### src/rtl/i2s_tx_sequencer_if.sv
// Sample-pair input port of the I2S transmit sequencer.
// Handshake: a pair transfers on a ck edge where in_valid && in_ready; the source
// holds in_valid/in_left/in_right steady until then, and in_ready never waits on in_valid.
interface i2s_tx_sequencer_if;
  logic        in_valid;
  logic        in_ready;
  logic [15:0] in_left;
  logic [15:0] in_right;

  modport master (output in_valid, output in_left, output in_right, input in_ready);
  modport slave  (input in_valid, input in_left, input in_right, output in_ready);
endinterface

### src/rtl/i2s_tx_sequencer.sv
// Frame sequencer for an I2S transmitter: divides ck into sck, tracks bit position and
// word select, and moves one buffered stereo pair into left/right at every frame wrap.
module i2s_tx_sequencer #(
  parameter int CLOCKS = 64,
  parameter int DIV    = 2
) (
  input  logic                ck,
  input  logic                rst_n,
  input  logic                run,
  input  logic                clr_underrun,
  i2s_tx_sequencer_if.slave   in_if,
  output logic                sck,
  output logic                ws,
  output logic                en,
  output logic [5:0]          frame_posn,
  output logic [15:0]         left,
  output logic [15:0]         right,
  output logic                frame_start,
  output logic [7:0]          underrun,
  output logic                busy,
  output logic [1:0]          dbg_state
);

  typedef enum logic [1:0] {
    IDLE  = 2'd0,
    RUN   = 2'd1,
    DRAIN = 2'd2
  } state_t;

  localparam int              DIV_W     = (2 * DIV > 2) ? $clog2(2 * DIV) : 1;
  localparam logic [DIV_W-1:0] DIV_LAST  = DIV_W'(2 * DIV - 1);
  localparam logic [DIV_W-1:0] DIV_HALF  = DIV_W'(DIV);
  localparam logic [5:0]      POSN_LAST = 6'(CLOCKS - 1);
  localparam logic [5:0]      POSN_HALF = 6'(CLOCKS / 2);

  state_t            state;
  logic [DIV_W-1:0]  div_cnt;
  logic [DIV_W-1:0]  div_nxt;
  logic [5:0]        posn_inc;
  logic              wrap;
  logic              accept;
  logic              full;
  logic [15:0]       buf_l;
  logic [15:0]       buf_r;

  always_comb begin
    div_nxt  = (div_cnt == DIV_LAST) ? '0 : div_cnt + 1'b1;
    posn_inc = (frame_posn == POSN_LAST) ? 6'd0 : frame_posn + 6'd1;
    wrap     = en && (frame_posn == POSN_LAST);
    accept   = in_if.in_valid && !full;
  end

  assign in_if.in_ready = !full;
  assign dbg_state      = state;

  always_ff @(posedge ck or negedge rst_n) begin
    if (!rst_n) begin
      state       <= IDLE;
      div_cnt     <= '0;
      sck         <= 1'b0;
      ws          <= 1'b0;
      en          <= 1'b0;
      frame_posn  <= 6'd0;
      left        <= 16'd0;
      right       <= 16'd0;
      frame_start <= 1'b0;
      underrun    <= 8'd0;
      busy        <= 1'b0;
      full        <= 1'b0;
      buf_l       <= 16'd0;
      buf_r       <= 16'd0;
    end else begin
      // Accept needs an empty buffer and transfer needs a full one, so they never collide.
      if (accept) begin
        buf_l <= in_if.in_left;
        buf_r <= in_if.in_right;
        full  <= 1'b1;
      end

      case (state)
        IDLE: begin
          div_cnt     <= '0;
          sck         <= 1'b0;
          ws          <= 1'b0;
          en          <= 1'b0;
          frame_posn  <= 6'd0;
          left        <= 16'd0;
          right       <= 16'd0;
          frame_start <= 1'b0;
          if (run) begin
            state <= RUN;
            busy  <= 1'b1;
          end
        end
        RUN, DRAIN: begin
          if (state == DRAIN && wrap && !run) begin
            state       <= IDLE;
            busy        <= 1'b0;
            div_cnt     <= '0;
            sck         <= 1'b0;
            ws          <= 1'b0;
            en          <= 1'b0;
            frame_posn  <= 6'd0;
            left        <= 16'd0;
            right       <= 16'd0;
            frame_start <= 1'b0;
          end else begin
            state   <= run ? RUN : DRAIN;
            busy    <= 1'b1;
            div_cnt <= div_nxt;
            sck     <= (div_nxt >= DIV_HALF);
            en      <= (div_nxt == DIV_LAST);
            // The en cycle after next can never be this one, so frame_posn is already final.
            frame_start <= (div_nxt == DIV_LAST) && (frame_posn == POSN_LAST);
            if (en) begin
              frame_posn <= posn_inc;
              ws         <= (posn_inc >= POSN_HALF);
            end
            if (wrap) begin
              if (full) begin
                left  <= buf_l;
                right <= buf_r;
                full  <= 1'b0;
              end else begin
                left  <= 16'd0;
                right <= 16'd0;
                if (underrun != 8'hFF) underrun <= underrun + 8'd1;
              end
            end
          end
        end
        default: begin
          state <= IDLE;
          busy  <= 1'b0;
        end
      endcase

      if (clr_underrun) underrun <= 8'd0;
    end
  end

endmodule

### src/flat_wrapper.sv
// flat-port wrapper written by rule: the top's interface ports become plain ports
module i2s_tx_sequencer_flat 
#(
  parameter int CLOCKS = 64,
  parameter int DIV    = 2
)
  (ck, rst_n, run, clr_underrun, sck, ws, en, frame_posn, left, right, frame_start, underrun, busy, dbg_state, in_if_in_valid, in_if_in_left, in_if_in_right, in_if_in_ready);
  i2s_tx_sequencer_if in_if_i ();
  input  logic ck;
  input  logic rst_n;
  input  logic run;
  input  logic clr_underrun;
  output logic sck;
  output logic ws;
  output logic en;
  output logic [5:0] frame_posn;
  output logic [15:0] left;
  output logic [15:0] right;
  output logic frame_start;
  output logic [7:0] underrun;
  output logic busy;
  output logic [1:0] dbg_state;
  input wire logic [$bits(in_if_i.in_valid)-1:0] in_if_in_valid;
  input wire logic [$bits(in_if_i.in_left)-1:0] in_if_in_left;
  input wire logic [$bits(in_if_i.in_right)-1:0] in_if_in_right;
  output wire logic [$bits(in_if_i.in_ready)-1:0] in_if_in_ready;
  assign in_if_i.in_valid = in_if_in_valid;
  assign in_if_i.in_left = in_if_in_left;
  assign in_if_i.in_right = in_if_in_right;
  assign in_if_in_ready = in_if_i.in_ready;
  i2s_tx_sequencer #(.CLOCKS(CLOCKS), .DIV(DIV)) u_core (.ck(ck), .rst_n(rst_n), .run(run), .clr_underrun(clr_underrun), .in_if(in_if_i), .sck(sck), .ws(ws), .en(en), .frame_posn(frame_posn), .left(left), .right(right), .frame_start(frame_start), .underrun(underrun), .busy(busy), .dbg_state(dbg_state));
endmodule
### config.mk
export PLATFORM = asap7
export DESIGN_NAME = i2s_tx_sequencer_flat
export DESIGN_NICKNAME = d
export VERILOG_FILES = /design/src/rtl/i2s_tx_sequencer_if.sv /design/src/rtl/i2s_tx_sequencer.sv /design/src/flat_wrapper.sv
export SDC_FILE = /design/constraint.sdc
export NUM_CORES = 1
export LEC_CHECK = 0
export ABC_AREA = 1
export BUFFER_PORTS_ARGS = -buffer_cell BUFx2_ASAP7_75t_R
export CAP_MARGIN = 20
export CORE_MARGIN = 1
export CORE_UTILIZATION = 45
export CORNER = TC
export CTS_CLUSTER_SIZE = 12
export DETAILED_ROUTE_END_ITERATION = 8
export GPL_ROUTABILITY_DRIVEN = 1
export HOLD_SLACK_MARGIN = 15.0
export PLACE_DENSITY = 0.69
export SLEW_MARGIN = 20
export SYNTH_ARGS = -nofsm -noshare
export SYNTH_HDL_FRONTEND = slang
export SYNTH_SLANG_ARGS = --single-unit
### constraint.sdc
# times in ps, capacitances in fF
create_clock -name ck -period 350 [get_ports ck]
set_input_delay 17.5 -clock ck [delete_from_list [all_inputs] [get_ports ck]]
set_output_delay 17.5 -clock ck [all_outputs]
set_load 5 [all_outputs]
== Yosys cells after proc, flatten, opt, wreduce, memory -nomap -nowiden ==
Index checks and enable logic that the tools add are counted.

* Add/sub/neg operators: 3
* Magnitude comparators: 2
* Equal/unequal tests: 11
* Multiplexer cells: 42
* Reduce and logical (&&, ||, !) cells: 16

{| class="wikitable"
|+ Operators by type and width
! kind !! count
|-
| two-way mux 16 bit || 6
|-
| case mux 16 bit (2 select lines) || 2
|-
| two-way mux 8 bit || 6
|-
| two-way mux 6 bit || 3
|-
| two-way mux 1 bit || 12
|-
| case mux 6 bit (2 select lines) || 1
|-
| two-way mux 2 bit || 5
|-
| case mux 1 bit (2 select lines) || 5
|-
| adder 8 x 1 -> 8 bit, second input constant || 1
|-
| != test 8 bit, second input constant || 1
|-
| case mux 2 bit (2 select lines) || 2
|-
| nonzero test 2 bit || 4
|-
| adder 6 x 1 -> 6 bit, second input constant || 1
|-
| == test 2 bit, second input constant || 3
|-
| == test 6 bit, second input constant || 1
|-
| greater-or-equal comparator 6 bit, second input constant || 1
|-
| != test 2 bit, second input constant || 3
|-
| != test 3 x 1 -> 1 bit, second input constant || 2
|-
| logical AND 1 bit || 5
|-
| AND reduction 5 bit || 1
|-
| AND reduction 2 bit || 2
|-
| adder 2 x 1 -> 2 bit, second input constant || 1
|-
| == test 2 x 1 -> 1 bit, second input constant || 1
|-
| greater-or-equal comparator 2 bit, second input constant || 1
|-
| other kinds (3) || 4
|}

* Register bits: 88
* Bits of input ports: 37
* Output and inout port bits: 54
* Word-level logic and storage cells: 88

== Longest topological paths before layout ==
Gate-level depths: netlist of the first run.

* Depth in word-level cells: 7
* Gate-level depth with buffers: 8
* Mapped depth without buffers: 8

== Least setup slack after synthesis of the first run ==
No wires, ideal clock.

* Path type: register to register
* Start point: reg u_core.frame_posn[3]
* End point: reg u_core.left[0]
* Setup time: 27.8 ps
* Arrival: 266.9 ps
* Data required time: 322.2 ps
* Path slack: 55.3 ps
* Cell stages (with the launch flop): 8
* Path buffers: 1
* Period minus slack after synthesis: 294.7 ps
* Cells stage by stage: DFFASRHQNx1 -> NOR2x2 -> NAND3x2 -> NOR2x2 -> AOI21x1 -> NAND2x2 -> BUFx12f -> OAI22x1

* Longest elaborated chain between the ends: 6
* Elaborated cells on any way between the ends: 8
* Classes of those cells: eq/ne (2); mux (2); reduce/logical (4)

{| class="wikitable"
|+ Ends and longest elaborated chain
! element !! line !! text
|-
| from (decl) || i2s_tx_sequencer.sv:15 || <nowiki>output logic [5:0] frame_posn,</nowiki>
|-
| from (signal assigned) || i2s_tx_sequencer.sv:116 || <nowiki>frame_posn <= posn_inc;</nowiki>
|-
| == test 6 bit (*) || i2s_tx_sequencer.sv:49 || <nowiki>wrap = en && (frame_posn == POSN_LAST);</nowiki>
|-
| logical AND 1 bit (*) || i2s_tx_sequencer.sv:49 ||
|-
| logical AND 1 bit (2 in series) || i2s_tx_sequencer.sv:96 || <nowiki>if (state == DRAIN && wrap && !run) begin</nowiki>
|-
| two-way mux 16 bit or != test 3 x 1 -> 1 bit (tied branches) || n/a ||
|-
| case mux 16 bit (2 select lines) or AND reduction 2 bit (tied branches) || n/a ||
|-
| to (signal assigned) || i2s_tx_sequencer.sv:121 || <nowiki>left <= buf_l;</nowiki>
|-
| to (decl) || i2s_tx_sequencer.sv:16 || <nowiki>output logic [15:0] left,</nowiki>
|}

Mark *: on every way between the ends. The rest lies on a longest branch, timed or not.
A chain may end at the register's enable or synchronous reset.

== Worst setup path after layout of the first run ==
* Start point: reg u_core.frame_posn[3]
* End point: reg u_core.left[13]

Same word-level chain as after synthesis.

==> run_results.csv, run 1 <==
group,metric,value,unit
die,floorplan.initialDensity,46.4,%
timing,timing.final.max_slew_violations,0,
power,irDropWorstVdd,3880,µV
yosys,post_synth_num_cell_types,25,
critical_path,timing.critical_path.slowest_stage_cell,"DFFASRHQNx1",
placed_design,place.port_buffers,90,
layout,antenna-diode-count,0,
clock_network,cts_tree,"built",
die,pin_count,91,
critical_path,rr_endpoint,"u_core.left[13]$_DFFE_PN0P_",
clock_network,cts_htree_levels,3,
global_routing,grt_max_degree,66,
layout,final_cell_mix,"201 x BUFx2, 86 x DFFASRHQNx1, 86 x TIEHIx1",
global_routing,gr-usage-all-layers,8.62,%
timing,tightestPinTransition,185,ps
detailed_routing,ant_nets,0,
critical_path,setup.reg_to_reg.worst_slack,56,ps
layout,final_common_cell,"BUFx2",
critical_path,timing.critical_path.cells,"NOR2x2 > NAND3x2 > NOR2x2 > AOI21x1 > NAND2x2 > BUFx3 > OAI22x1",
critical_path,worstSetupStartpoint,"u_core.frame_posn[3]$_DFFE_PN0P_",
clock_network,post_cts.resized_instances,0,
yosys,synth_async_sr_flop_share,100,%
critical_path,crit_required,393,ps
die,std_cell_rows,42,
timing,finClkSkew,4.32,ps
global_routing,first_global_vias,4571,
die,floorplan_die_area,186,µm²
global_routing,grt_overflow,0,
timing,rsz_0062_raised_after_global_routing,"no",
placed_design,final_weighted_congestion_in_routability_driven_placement,0.512,
clock_network,post-cts-setup-buffers,0,
yosys,most_used_dff_post_synth,"DFFASRHQNx1",
critical_path,critical_path_arrival,337,ps
yosys,post_synthesis_cell_count,401,
critical_path,end_kind,"flip-flop",
detailed_routing,drt_iter0_markers,92,
yosys,seq_area_frac_synth,53.4,%
critical_path,critical-path-top-cell-by-count,"NOR2x2",
timing,final_worst_path_cycle_share,84.0,%
layout,post_route_cells_drive_above_1_share,39.2,%
layout,layout.filler_cells,687,
yosys,postSynthAreaPerCell,0.152,µm²
timing,finalSetupViolCount,0,
yosys,mappedNetlistArea,61.1,µm²
detailed_routing,detail_route.wl_per_cell,1.59,µm
layout,finalCoreUtilization,62.6,%
power,power-per-cell-area,11100,nW/µm²
critical_path,cell_class_contributing_the_biggest_share_of_worst_path_delay,"simple AND/OR/NAND/NOR gates",
detailed_routing,drc,0,
clock_network,ctsHoldBuffers,109,
die,fp.dieH,13.7,µm
global_routing,global_route_wire_length_before_repair,2050,µm
detailed_routing,routed_via_density,5.91,
die,die_width,13.7,µm
timing,worst_slew_margin_rel,42.3,%
critical_path,r2r_start,"u_core.frame_posn[3]$_DFFE_PN0P_",
placed_design,dpl-instance-area,72.8,µm²
critical_path,critPathMaxStageDelay,77,ps
layout,finalNetCount,722,
layout,design_area,82.4,µm²
layout,areaGrowthSynthToFinish,34.9,%
min_path,timing.hold.worst.class,"primary input to asynchronous set/reset pin",
yosys,flip_flop_and_latch_count_after_synthesis,86,
die,core_area,132,µm²
critical_path,ff_to_ff_path_depth,7,
status,run_status,"finished, final reports clean",
job,cap_viol_max_count,0,
critical_path,critical_path_class,"flip-flop to flip-flop",
placed_design,dp_hpwl,832,µm
clock_network,cts_buffers,9,
power,power.static_leakage,55.1,nW
critical_path,crit_path_max_fanout,10,
timing,final_critical_delay_including_setup_and_external_delays,294,ps
detailed_routing,routed_wirelength,1220,µm
clock_network,numClockSinks,86,
timing,setup-tns-final,0,ps
critical_path,worstSetupStartpointType,"flip-flop",
clock_network,clock_latency,64,ps
timing,max_freq,3400,MHz
critical_path,number_of_buffer_and_inverter_instances_along_the_worst_setup_path,1,
timing,fin_worst_hold_slack,16.0,ps
timing,finalHoldViolCount,0,
clock_network,worst_setup_hold_path_clk_slew,24,ps
power,totalPowerFinal,919,µW
clock_network,cts-root-buf,"BUFx4",
clock_network,clock_buffer_depth,2,
detailed_routing,drt_pass1_iterations,3,
detailed_routing,routed-via-count,4564,
yosys,ys_warn_count,1,
-- logic make-up (layout without fill, tap and decap cells) --
| family | after synthesis | in the layout | synth area share (%) |
|---|---|---|---|
| other cells | 1 | 86 | 0.0716 |
| compound gates | 94 | 94 | 17.4 |
| buf+inv | 86 | 288 | 8.07 |
| simple gates | 132 | 132 | 20.6 |
| flops | 86 | 86 | 53.4 |
| xor+xnor | 2 | 2 | 0.525 |
-- worst register-to-register path, stage delays in order, from the launching register on --
cell and delay (ps):
DFFASRHQNx1 77, NOR2x2 24, NAND3x2 32, NOR2x2 17, AOI21x1 24, NAND2x2 32
BUFx3 49, OAI22x1 20
-- area by class of cell --
cell class | count | area [µm²] | share of cell area, %
tie | 86 | 3.76 | 4.56
tap | 84 | 2.45 | 2.97
timing repair buffer | 207 | 15.5 | 18.8
multi-input combinational | 228 | 23.5 | 28.5
inverter | 67 | 2.95 | 3.57
clock buffer | 14 | 1.65 | 2.00
sequential | 86 | 32.6 | 39.6
-- synth_stat cells, types with 2 or more instances --
library cell / instances / area (µm²)
BUFx2: 13 / 0.948
NOR2x1: 50 / 4.37
DFFASRHQNx1: 86 / 32.6
BUFx3: 3 / 0.262
OR2x2: 33 / 2.89
NOR3x1: 2 / 0.321
NAND2x1: 24 / 2.10
OA21x2: 4 / 0.408
AO21x1: 43 / 3.76
INVx1: 67 / 2.93
OAI22x1: 33 / 4.81
AND3x1: 8 / 0.700
AND2x2: 3 / 0.262
NAND3x1: 6 / 0.962
BUFx12f: 3 / 0.787
OAI21x1: 6 / 0.700
AOI21x1: 6 / 0.700
NOR2x2: 3 / 0.437
XOR2x2: 2 / 0.321
-- sequential cells by signal (all words and copies together) (netlist names) --
| register | cells |
|---|---|
| u_core.busy | 1 |
| u_core.underrun | 8 |
| u_core.left | 16 |
| u_core.right | 16 |
| u_core.full | 1 |
| u_core.frame_start | 1 |
| u_core.sck | 1 |
| u_core.ws | 1 |
| u_core.buf_r | 16 |
| u_core.buf_l | 16 |
| u_core.en | 1 |
| u_core.div_cnt | 1 |
| u_core.frame_posn | 5 |
| u_core.dbg_state | 2 |
-- through the flow --
step | setup slack [ps] | instances
after floorplan | 55.3 | 486
after global placement | 63.4 | 649
after detailed placement | 57.9 | 649
after CTS | 57.5 | 772
after global routing | 43.9 | 772
final | 56.0 | 772
-- per-layer routing --
| layer | vias up | wire length, µm | GRT usage [%] |
|---|---|---|---|
| M4 | 69 | 105 | 2.62 |
| M1 | 1745 | - | - |
| M5 | 0 | 71 | 4.09 |
| M3 | 249 | 607 | 17.6 |
| M6 | 0 | 0 | 0 |
| M2 | 2501 | 440 | 18.1 |
| M7 | - | 0 | 0 |
-- how the worst max path moves through the flow --
| stage | endpoint | cells past startpoint |
|---|---|---|
| detailed placement | u_core.underrun[4]$_DFFE_PN0P_ | 8 |
| floorplan | u_core.left[0]$_DFFE_PN0P_ | 7 |
| finish | u_core.left[13]$_DFFE_PN0P_ | 7 |
| global route | u_core.underrun[2]$_DFFE_PN0P_ | 8 |
| CTS | u_core.underrun[2]$_DFFE_PN0P_ | 8 |
| global placement | u_core.underrun[1]$_DFFE_PN0P_ | 8 |
-- where the power goes --
part | internal, mW | switching [mW]
clock network | 0.0853 | 0.0911
registers | 0.328 | 0.0570
logic | 0.172 | 0.186
Note: power is estimated with default switching activity, not from simulation.
==> run 2: changes to the inputs <==
- clock period: 350 -> 300 ps (I/O delays scaled with it)
==> run_results.csv, run 2 (synthesis results as in run 1) <==
group,metric,value,unit
layout,final_common_cell,"BUFx2",
min_path,timing.hold.worst.class,"primary input to asynchronous set/reset pin",
layout,antenna-diode-count,0,
placed_design,final_weighted_congestion_in_routability_driven_placement,0.523,
layout,finalCoreUtilization,63.0,%
global_routing,grt_overflow,0,
timing,tightestPinTransition,206,ps
global_routing,gr-usage-all-layers,8.74,%
detailed_routing,detail_route.wl_per_cell,1.59,µm
critical_path,end_kind,"flip-flop",
critical_path,ff_to_ff_path_depth,8,
die,std_cell_rows,42,
clock_network,cts_htree_levels,3,
power,power-per-cell-area,13000,nW/µm²
detailed_routing,drt_iter0_markers,153,
clock_network,cts-root-buf,"BUFx4",
clock_network,cts_tree,"built",
timing,finalHoldViolCount,0,
die,floorplan_die_area,186,µm²
status,run_status,"finished, final reports clean",
detailed_routing,routed-wl-m4,97,µm
detailed_routing,drc,0,
clock_network,numClockSinks,86,
timing,final_critical_delay_including_setup_and_external_delays,283,ps
critical_path,setup.reg_to_reg.worst_slack,17,ps
critical_path,worstSetupStartpointType,"flip-flop",
die,core_area,132,µm²
detailed_routing,routed_wirelength,1230,µm
clock_network,clock_latency,64,ps
critical_path,r2r_start,"u_core.dbg_state[1]$_DFFE_PN0P_",
critical_path,critical_path_class,"flip-flop to flip-flop",
critical_path,worstSetupStartpoint,"u_core.dbg_state[1]$_DFFE_PN0P_",
clock_network,post-cts-setup-buffers,0,
critical_path,critical_path_arrival,329,ps
placed_design,dpl-instance-area,73.2,µm²
power,irDropWorstVdd,4820,µV
die,die_width,13.7,µm
die,pin_count,91,
die,floorplan.initialDensity,46.4,%
clock_network,clock_buffer_depth,2,
layout,finalNetCount,725,
detailed_routing,drt_pass1_iterations,2,
timing,rsz_0062_raised_after_global_routing,"no",
power,totalPowerFinal,1.07,mW
timing,timing.final.max_slew_violations,0,
placed_design,place.port_buffers,90,
job,cap_viol_max_count,0,
critical_path,rr_endpoint,"u_core.underrun[4]$_DFFE_PN0P_",
detailed_routing,m3_wire_length,642,µm
timing,fin_ws,16.8,ps
layout,design_area,82.9,µm²
timing,final_worst_path_cycle_share,94.4,%
timing,worst_slew_margin_rel,35.5,%
detailed_routing,routed-via-count,4504,
global_routing,first_global_vias,4675,
timing,finalSetupViolCount,0,
critical_path,crit_path_max_fanout,8,
global_routing,grt_max_degree,87,
global_routing,global_route_wire_length_before_repair,2090,µm
placed_design,place_ws,16.5,ps
clock_network,worst_setup_hold_path_clk_slew,25,ps
die,fp.dieH,13.7,µm
placed_design,post-place-cells,653,
detailed_routing,wl_m2,434,µm
timing,setup-tns-final,0,ps
timing,finClkSkew,4.51,ps
timing,max_freq,3530,MHz
critical_path,crit_required,345,ps
detailed_routing,routed_via_density,5.80,
layout,post_route_cells_drive_above_1_share,39.8,%
timing,fin_worst_hold_slack,17.7,ps
clock_network,cts_buffers,9,
critical_path,critPathCapture,"u_core.underrun[4]$_DFFE_PN0P_",
layout,final_cell_count_no_fill,777,
placed_design,dp_hpwl,819,µm
layout,final_cell_mix,"202 x BUFx2, 86 x DFFASRHQNx1, 86 x TIEHIx1",
power,power.static_leakage,55.8,nW
detailed_routing,ant_nets,0,
layout,areaGrowthSynthToFinish,35.7,%
==> run 2: cell count changes in the layout (fill, tap and decap cells not counted), sizes merged <==
| cell | delta |
|---|---|
| BUF | +5 |
==> run 2: where the power goes <==
group / total (mW) / switching, mW / internal, mW
clock network: 0.206 / 0.105 / 0.100
registers: 0.448 / 0.0654 / 0.382
logic: 0.421 / 0.219 / 0.202
==> run 2: layout make-up <==
| class | instances | area (µm²) |
|---|---|---|
| timing repair buffer | 210 | 15.8 |
| sequential | 86 | 32.6 |
| fill | 717 | 48.8 |
| tie | 86 | 3.76 |
| multi-input combinational | 228 | 23.6 |
| clock buffer | 16 | 1.74 |
| tap | 84 | 2.45 |
| inverter | 67 | 2.95 |
==> run 2: worst min-delay path by stage <==
stage                                                 end  slack (ps)  depth (start not counted)              start
after global placement    u_core.dbg_state[1]$_DFFE_PN0P_          34                          2                run
after CTS                      u_core.left[7]$_DFFE_PN0P_          15                          4              rst_n
after detailed placement  u_core.dbg_state[1]$_DFFE_PN0P_          35                          2                run
after global routing          u_core.buf_r[9]$_DFFE_PN0P_          15                          5  in_if_in_right[9]
after floorplan               u_core.buf_l[0]$_DFFE_PN0P_          -6                          0              rst_n
final                          u_core.left[7]$_DFFE_PN0P_          18                          5              rst_n
==> run 2: worst max-delay path, stage by stage (launching register included) <==
cell and delay (ps):
DFFASRHQNx1 71, NOR2x1 30, NOR2x1 29, INVx1 17, AOI21x1 17, BUFx3 32, AOI21x1 36, NAND2x1 17
NAND2x1 14
==> run 2: repair_timing <==
item | 4_1_cts | 5_1_grt
hold endpoints to repair | 129 | 1
resized for setup | 0 | 1
setup endpoints to repair | 0 | 5
hold buffers | 107 | 1
==> run 2: routing by layer <==
metal,vias up,share of wire (%),global-route usage [%]
M1,1753,-,-
M2,2477,35,17.6
M3,210,52,18.8
M4,64,7.9,2.89
M5,0,4.8,3.52
M6,0,0,0
M7,-,0,0
==> run 3: changes to the inputs <==
- ABC_AREA: 1 -> 0
- PLACE_DENSITY: 0.69 -> 0.7
==> run_results.csv, run 3 <==
group,metric,value,unit
status,run_status,"finished, final reports clean",
clock_network,post-cts-setup-buffers,0,
power,totalPowerFinal,598,µW
clock_network,cts_tree,"built",
layout,final_cell_count_no_fill,727,
detailed_routing,routed_via_density,5.88,
min_path,min-delay-start,"in_if_in_right[15]",
detailed_routing,routed-via-count,4273,
global_routing,first_global_vias,4170,
critical_path,timing.critical_path.slowest_stage_cell,"DFFASRHQNx1",
die,pin_count,91,
die,floorplan.initialDensity,45.5,%
yosys,post_synthesis_cell_count,345,
placed_design,place.port_buffers,90,
clock_network,cts_htree_levels,3,
detailed_routing,wl_m2,452,µm
detailed_routing,detail_route.wl_per_cell,1.57,µm
critical_path,cell_class_contributing_the_biggest_share_of_worst_path_delay,"simple AND/OR/NAND/NOR gates",
global_routing,grt_overflow,0,
clock_network,cts-root-buf,"BUFx4",
die,std_cell_rows,41,
clock_network,cts_buffers,9,
timing,fin_ws,10.3,ps
detailed_routing,drt_iter0_markers,83,
global_routing,global_route_wire_length_before_repair,1900,µm
yosys,flip_flop_and_latch_count_after_synthesis,86,
critical_path,critical_path_arrival,336,ps
layout,finalCoreUtilization,63.5,%
clock_network,clock_latency,64,ps
layout,final_cell_mix,"204 x BUFx2, 86 x DFFASRHQNx1, 86 x TIEHIx1",
yosys,synth_largest_area_cell,"DFFASRHQNx1",
yosys,synth_comb_area_leader,"compound AO/OA/AOI/OAI gates",
layout,design_area,78.1,µm²
critical_path,critPathMaxStageDelay,64,ps
yosys,post_synth_num_cell_types,30,
detailed_routing,drt_pass1_iterations,3,
die,die_width,13.2,µm
timing,fin_worst_hold_slack,17.8,ps
yosys,postSynthAreaPerCell,0.163,µm²
die,floorplan_die_area,173,µm²
layout,areaGrowthSynthToFinish,39.3,%
timing,max_freq,3450,MHz
yosys,fraction_of_synthesized_cell_area_in_xor_and_xnor_cells,0.572,%
clock_network,clock_buffer_depth,2,
placed_design,post-place-cells,600,
detailed_routing,drc,0,
critical_path,critical_path_class,"flip-flop to flip-flop",
placed_design,final_weighted_congestion_in_routability_driven_placement,0.524,
yosys,synthesized_area_fraction_occupied_by_and_or_nand_nor_cells,12.5,%
placed_design,dpl-instance-area,68.4,µm²
global_routing,gr-usage-all-layers,8.21,%
detailed_routing,routed-wl-m4,97,µm
yosys,mappedNetlistArea,56.1,µm²
power,power.static_leakage,56.3,nW
critical_path,ff_to_ff_path_depth,7,
critical_path,crit_required,346,ps
layout,layout.filler_cells,665,
layout,finalNetCount,677,
detailed_routing,routed_wirelength,1140,µm
critical_path,end_kind,"flip-flop",
yosys,seq_area_frac_synth,58.1,%
yosys,post_synth_most_frequent_cells,"86 x DFFASRHQNx1, 59 x INVx1, 43 x AO21x1, 36 x NOR2x1, 32 x OAI22x1",
detailed_routing,m3_wire_length,544,µm
critical_path,number_of_buffer_and_inverter_instances_along_the_worst_setup_path,2,
critical_path,crit_path_max_fanout,18,
yosys,fraction_of_post_synthesis_cell_area_in_the_top_cell_type_by_area,58.1,%
critical_path,critical-path-top-cell-by-count,"OR4x1",
yosys,synth_compound_gate_area_share,19.8,%
critical_path,setup.reg_to_reg.worst_slack,10,ps
yosys,synth_async_sr_flop_share,100,%
timing,tightestPinTransition,151,ps
job,cap_viol_max_count,0,
timing,rsz_0062_raised_after_global_routing,"no",
timing,setup-tns-final,0,ps
detailed_routing,ant_nets,0,
yosys,synth.area.top_cells,"DFFASRHQNx1 58%, OAI22x1 8.3%, AO21x1 6.7%",
timing,final_worst_path_cycle_share,96.6,%
placed_design,dp_hpwl,767,µm
critical_path,r2r_start,"u_core.ws$_DFFE_PN0P_",
global_routing,grt_max_degree,83,
layout,post_route_cells_drive_above_1_share,40.8,%
timing,timing.final.max_slew_violations,0,
timing,final_critical_delay_including_setup_and_external_delays,290,ps
die,fp.dieH,13.2,µm
timing,finalSetupViolCount,0,
yosys,synthAdderAreaFrac,0.468,%
placed_design,place_ws,15.6,ps
timing,finalHoldViolCount,0,
critical_path,timing.critical_path.cells,"OR4x1 > OR3x1 > AOI21x1 > OR4x1 > BUFx6f > OA21x2 > BUFx2",
yosys,ys_warn_count,1,
yosys,synthMostInstantiatedCell,"DFFASRHQNx1",
die,core_area,123,µm²
clock_network,worst_setup_hold_path_clk_slew,26,ps
layout,final_common_cell,"BUFx2",
min_path,min_to,"u_core.buf_r[15]$_DFFE_PN0P_",
min_path,timing.hold.worst.class,"primary input to flip-flop",
yosys,most_used_dff_post_synth,"DFFASRHQNx1",
critical_path,rr_endpoint,"u_core.full$_DFF_PN0_",
layout,antenna-diode-count,0,
power,power-per-cell-area,7650,nW/µm²
timing,finClkSkew,4.21,ps
clock_network,numClockSinks,86,
power,irDropWorstVdd,4550,µV
timing,worst_slew_margin_rel,52.9,%
min_path,hold-path-cell-count,5,
critical_path,worstSetupStartpointType,"flip-flop",
## run 3: changes by cell type after synthesis, moves of 3 or more
cell,previous run,this run
NOR2x1,50,36
OR2x2,33,4
OA211x2,1,5
INVx1,67,59
OR4x1,0,6
NAND3x1,6,0
AND2x2,3,7
OR3x1,1,5
OA21x2,4,7
AND4x1,0,4
NOR2x2,3,0
NAND2x1,24,6
OAI21x1,6,3
## run 3: worst max-delay path by stage
stage	slack (ps)	cells past startpoint	startpoint	end
6_report	10	7	u_core.ws$_DFFE_PN0P_	u_core.full$_DFF_PN0_
5_1_grt	4	7	u_core.ws$_DFFE_PN0P_	u_core.full$_DFF_PN0_
4_1_cts	12	7	u_core.ws$_DFFE_PN0P_	u_core.full$_DFF_PN0_
3_5_place_dp	16	5	u_core.frame_posn[1]$_DFFE_PN0P_	u_core.right[12]$_DFFE_PN0P_
3_3_place_gp	20	5	u_core.frame_posn[1]$_DFFE_PN0P_	u_core.right[13]$_DFFE_PN0P_
2_1_floorplan	12	6	u_core.frame_posn[0]$_DFFE_PN0P_	u_core.left[0]$_DFFE_PN0P_
## run 3: worst register-to-register path: cells and delay by family (launching register included)
family          cells  stage delay (ps)
simple gates        3              110
flops               1               64
compound gates      2               47
buf+inv             2               52
## run 3: logic make-up after synthesis
| family | after synthesis |
|---|---|
| adder cells (fa/ha/maj) | 2 |
| other | 1 |
| flip-flops | 86 |
| AO/OA/AOI/OAI | 98 |
| AND/OR/NAND/NOR | 77 |
| buffers and inverters | 79 |
| XOR/XNOR | 2 |
## run 3: layout make-up
| cell class | instances | area [µm²] | share of cell area (%) |
|---|---|---|---|
| tie | 86 | 3.76 | 4.81 |
| inverter | 60 | 2.64 | 3.38 |
| tap | 82 | 2.39 | 3.06 |
| clock buffer | 14 | 1.52 | 1.94 |
| sequential | 86 | 32.6 | 41.7 |
| clock inverter | 2 | 0.175 | 0.224 |
| multi-input combinational | 179 | 18.7 | 23.9 |
| timing repair buffer | 218 | 16.4 | 21.0 |
## run 3: routing by layer
metal / vias up / share of wire, % / global-route usage (%)
M6: 0 / 0 / 0
M2: 2360 / 40 / 19.0
M1: 1638 / - / -
M4: 53 / 8.5 / 2.52
M5: 0 / 4.1 / 3.27
M3: 222 / 48 / 15.9
M7: - / 0 / 0
## run 3: power breakdown
part,internal [mW],switching (mW)
Combinational,0.0647,0.0607
Sequential,0.254,0.0177
Clock,0.0919,0.109
## run 3: timing repair
item	in CTS	in global routing
endpoints found under the setup margin	0	0
hold endpoints to repair	131	0
gates resized for setup	0	0
hold buffers	111	0
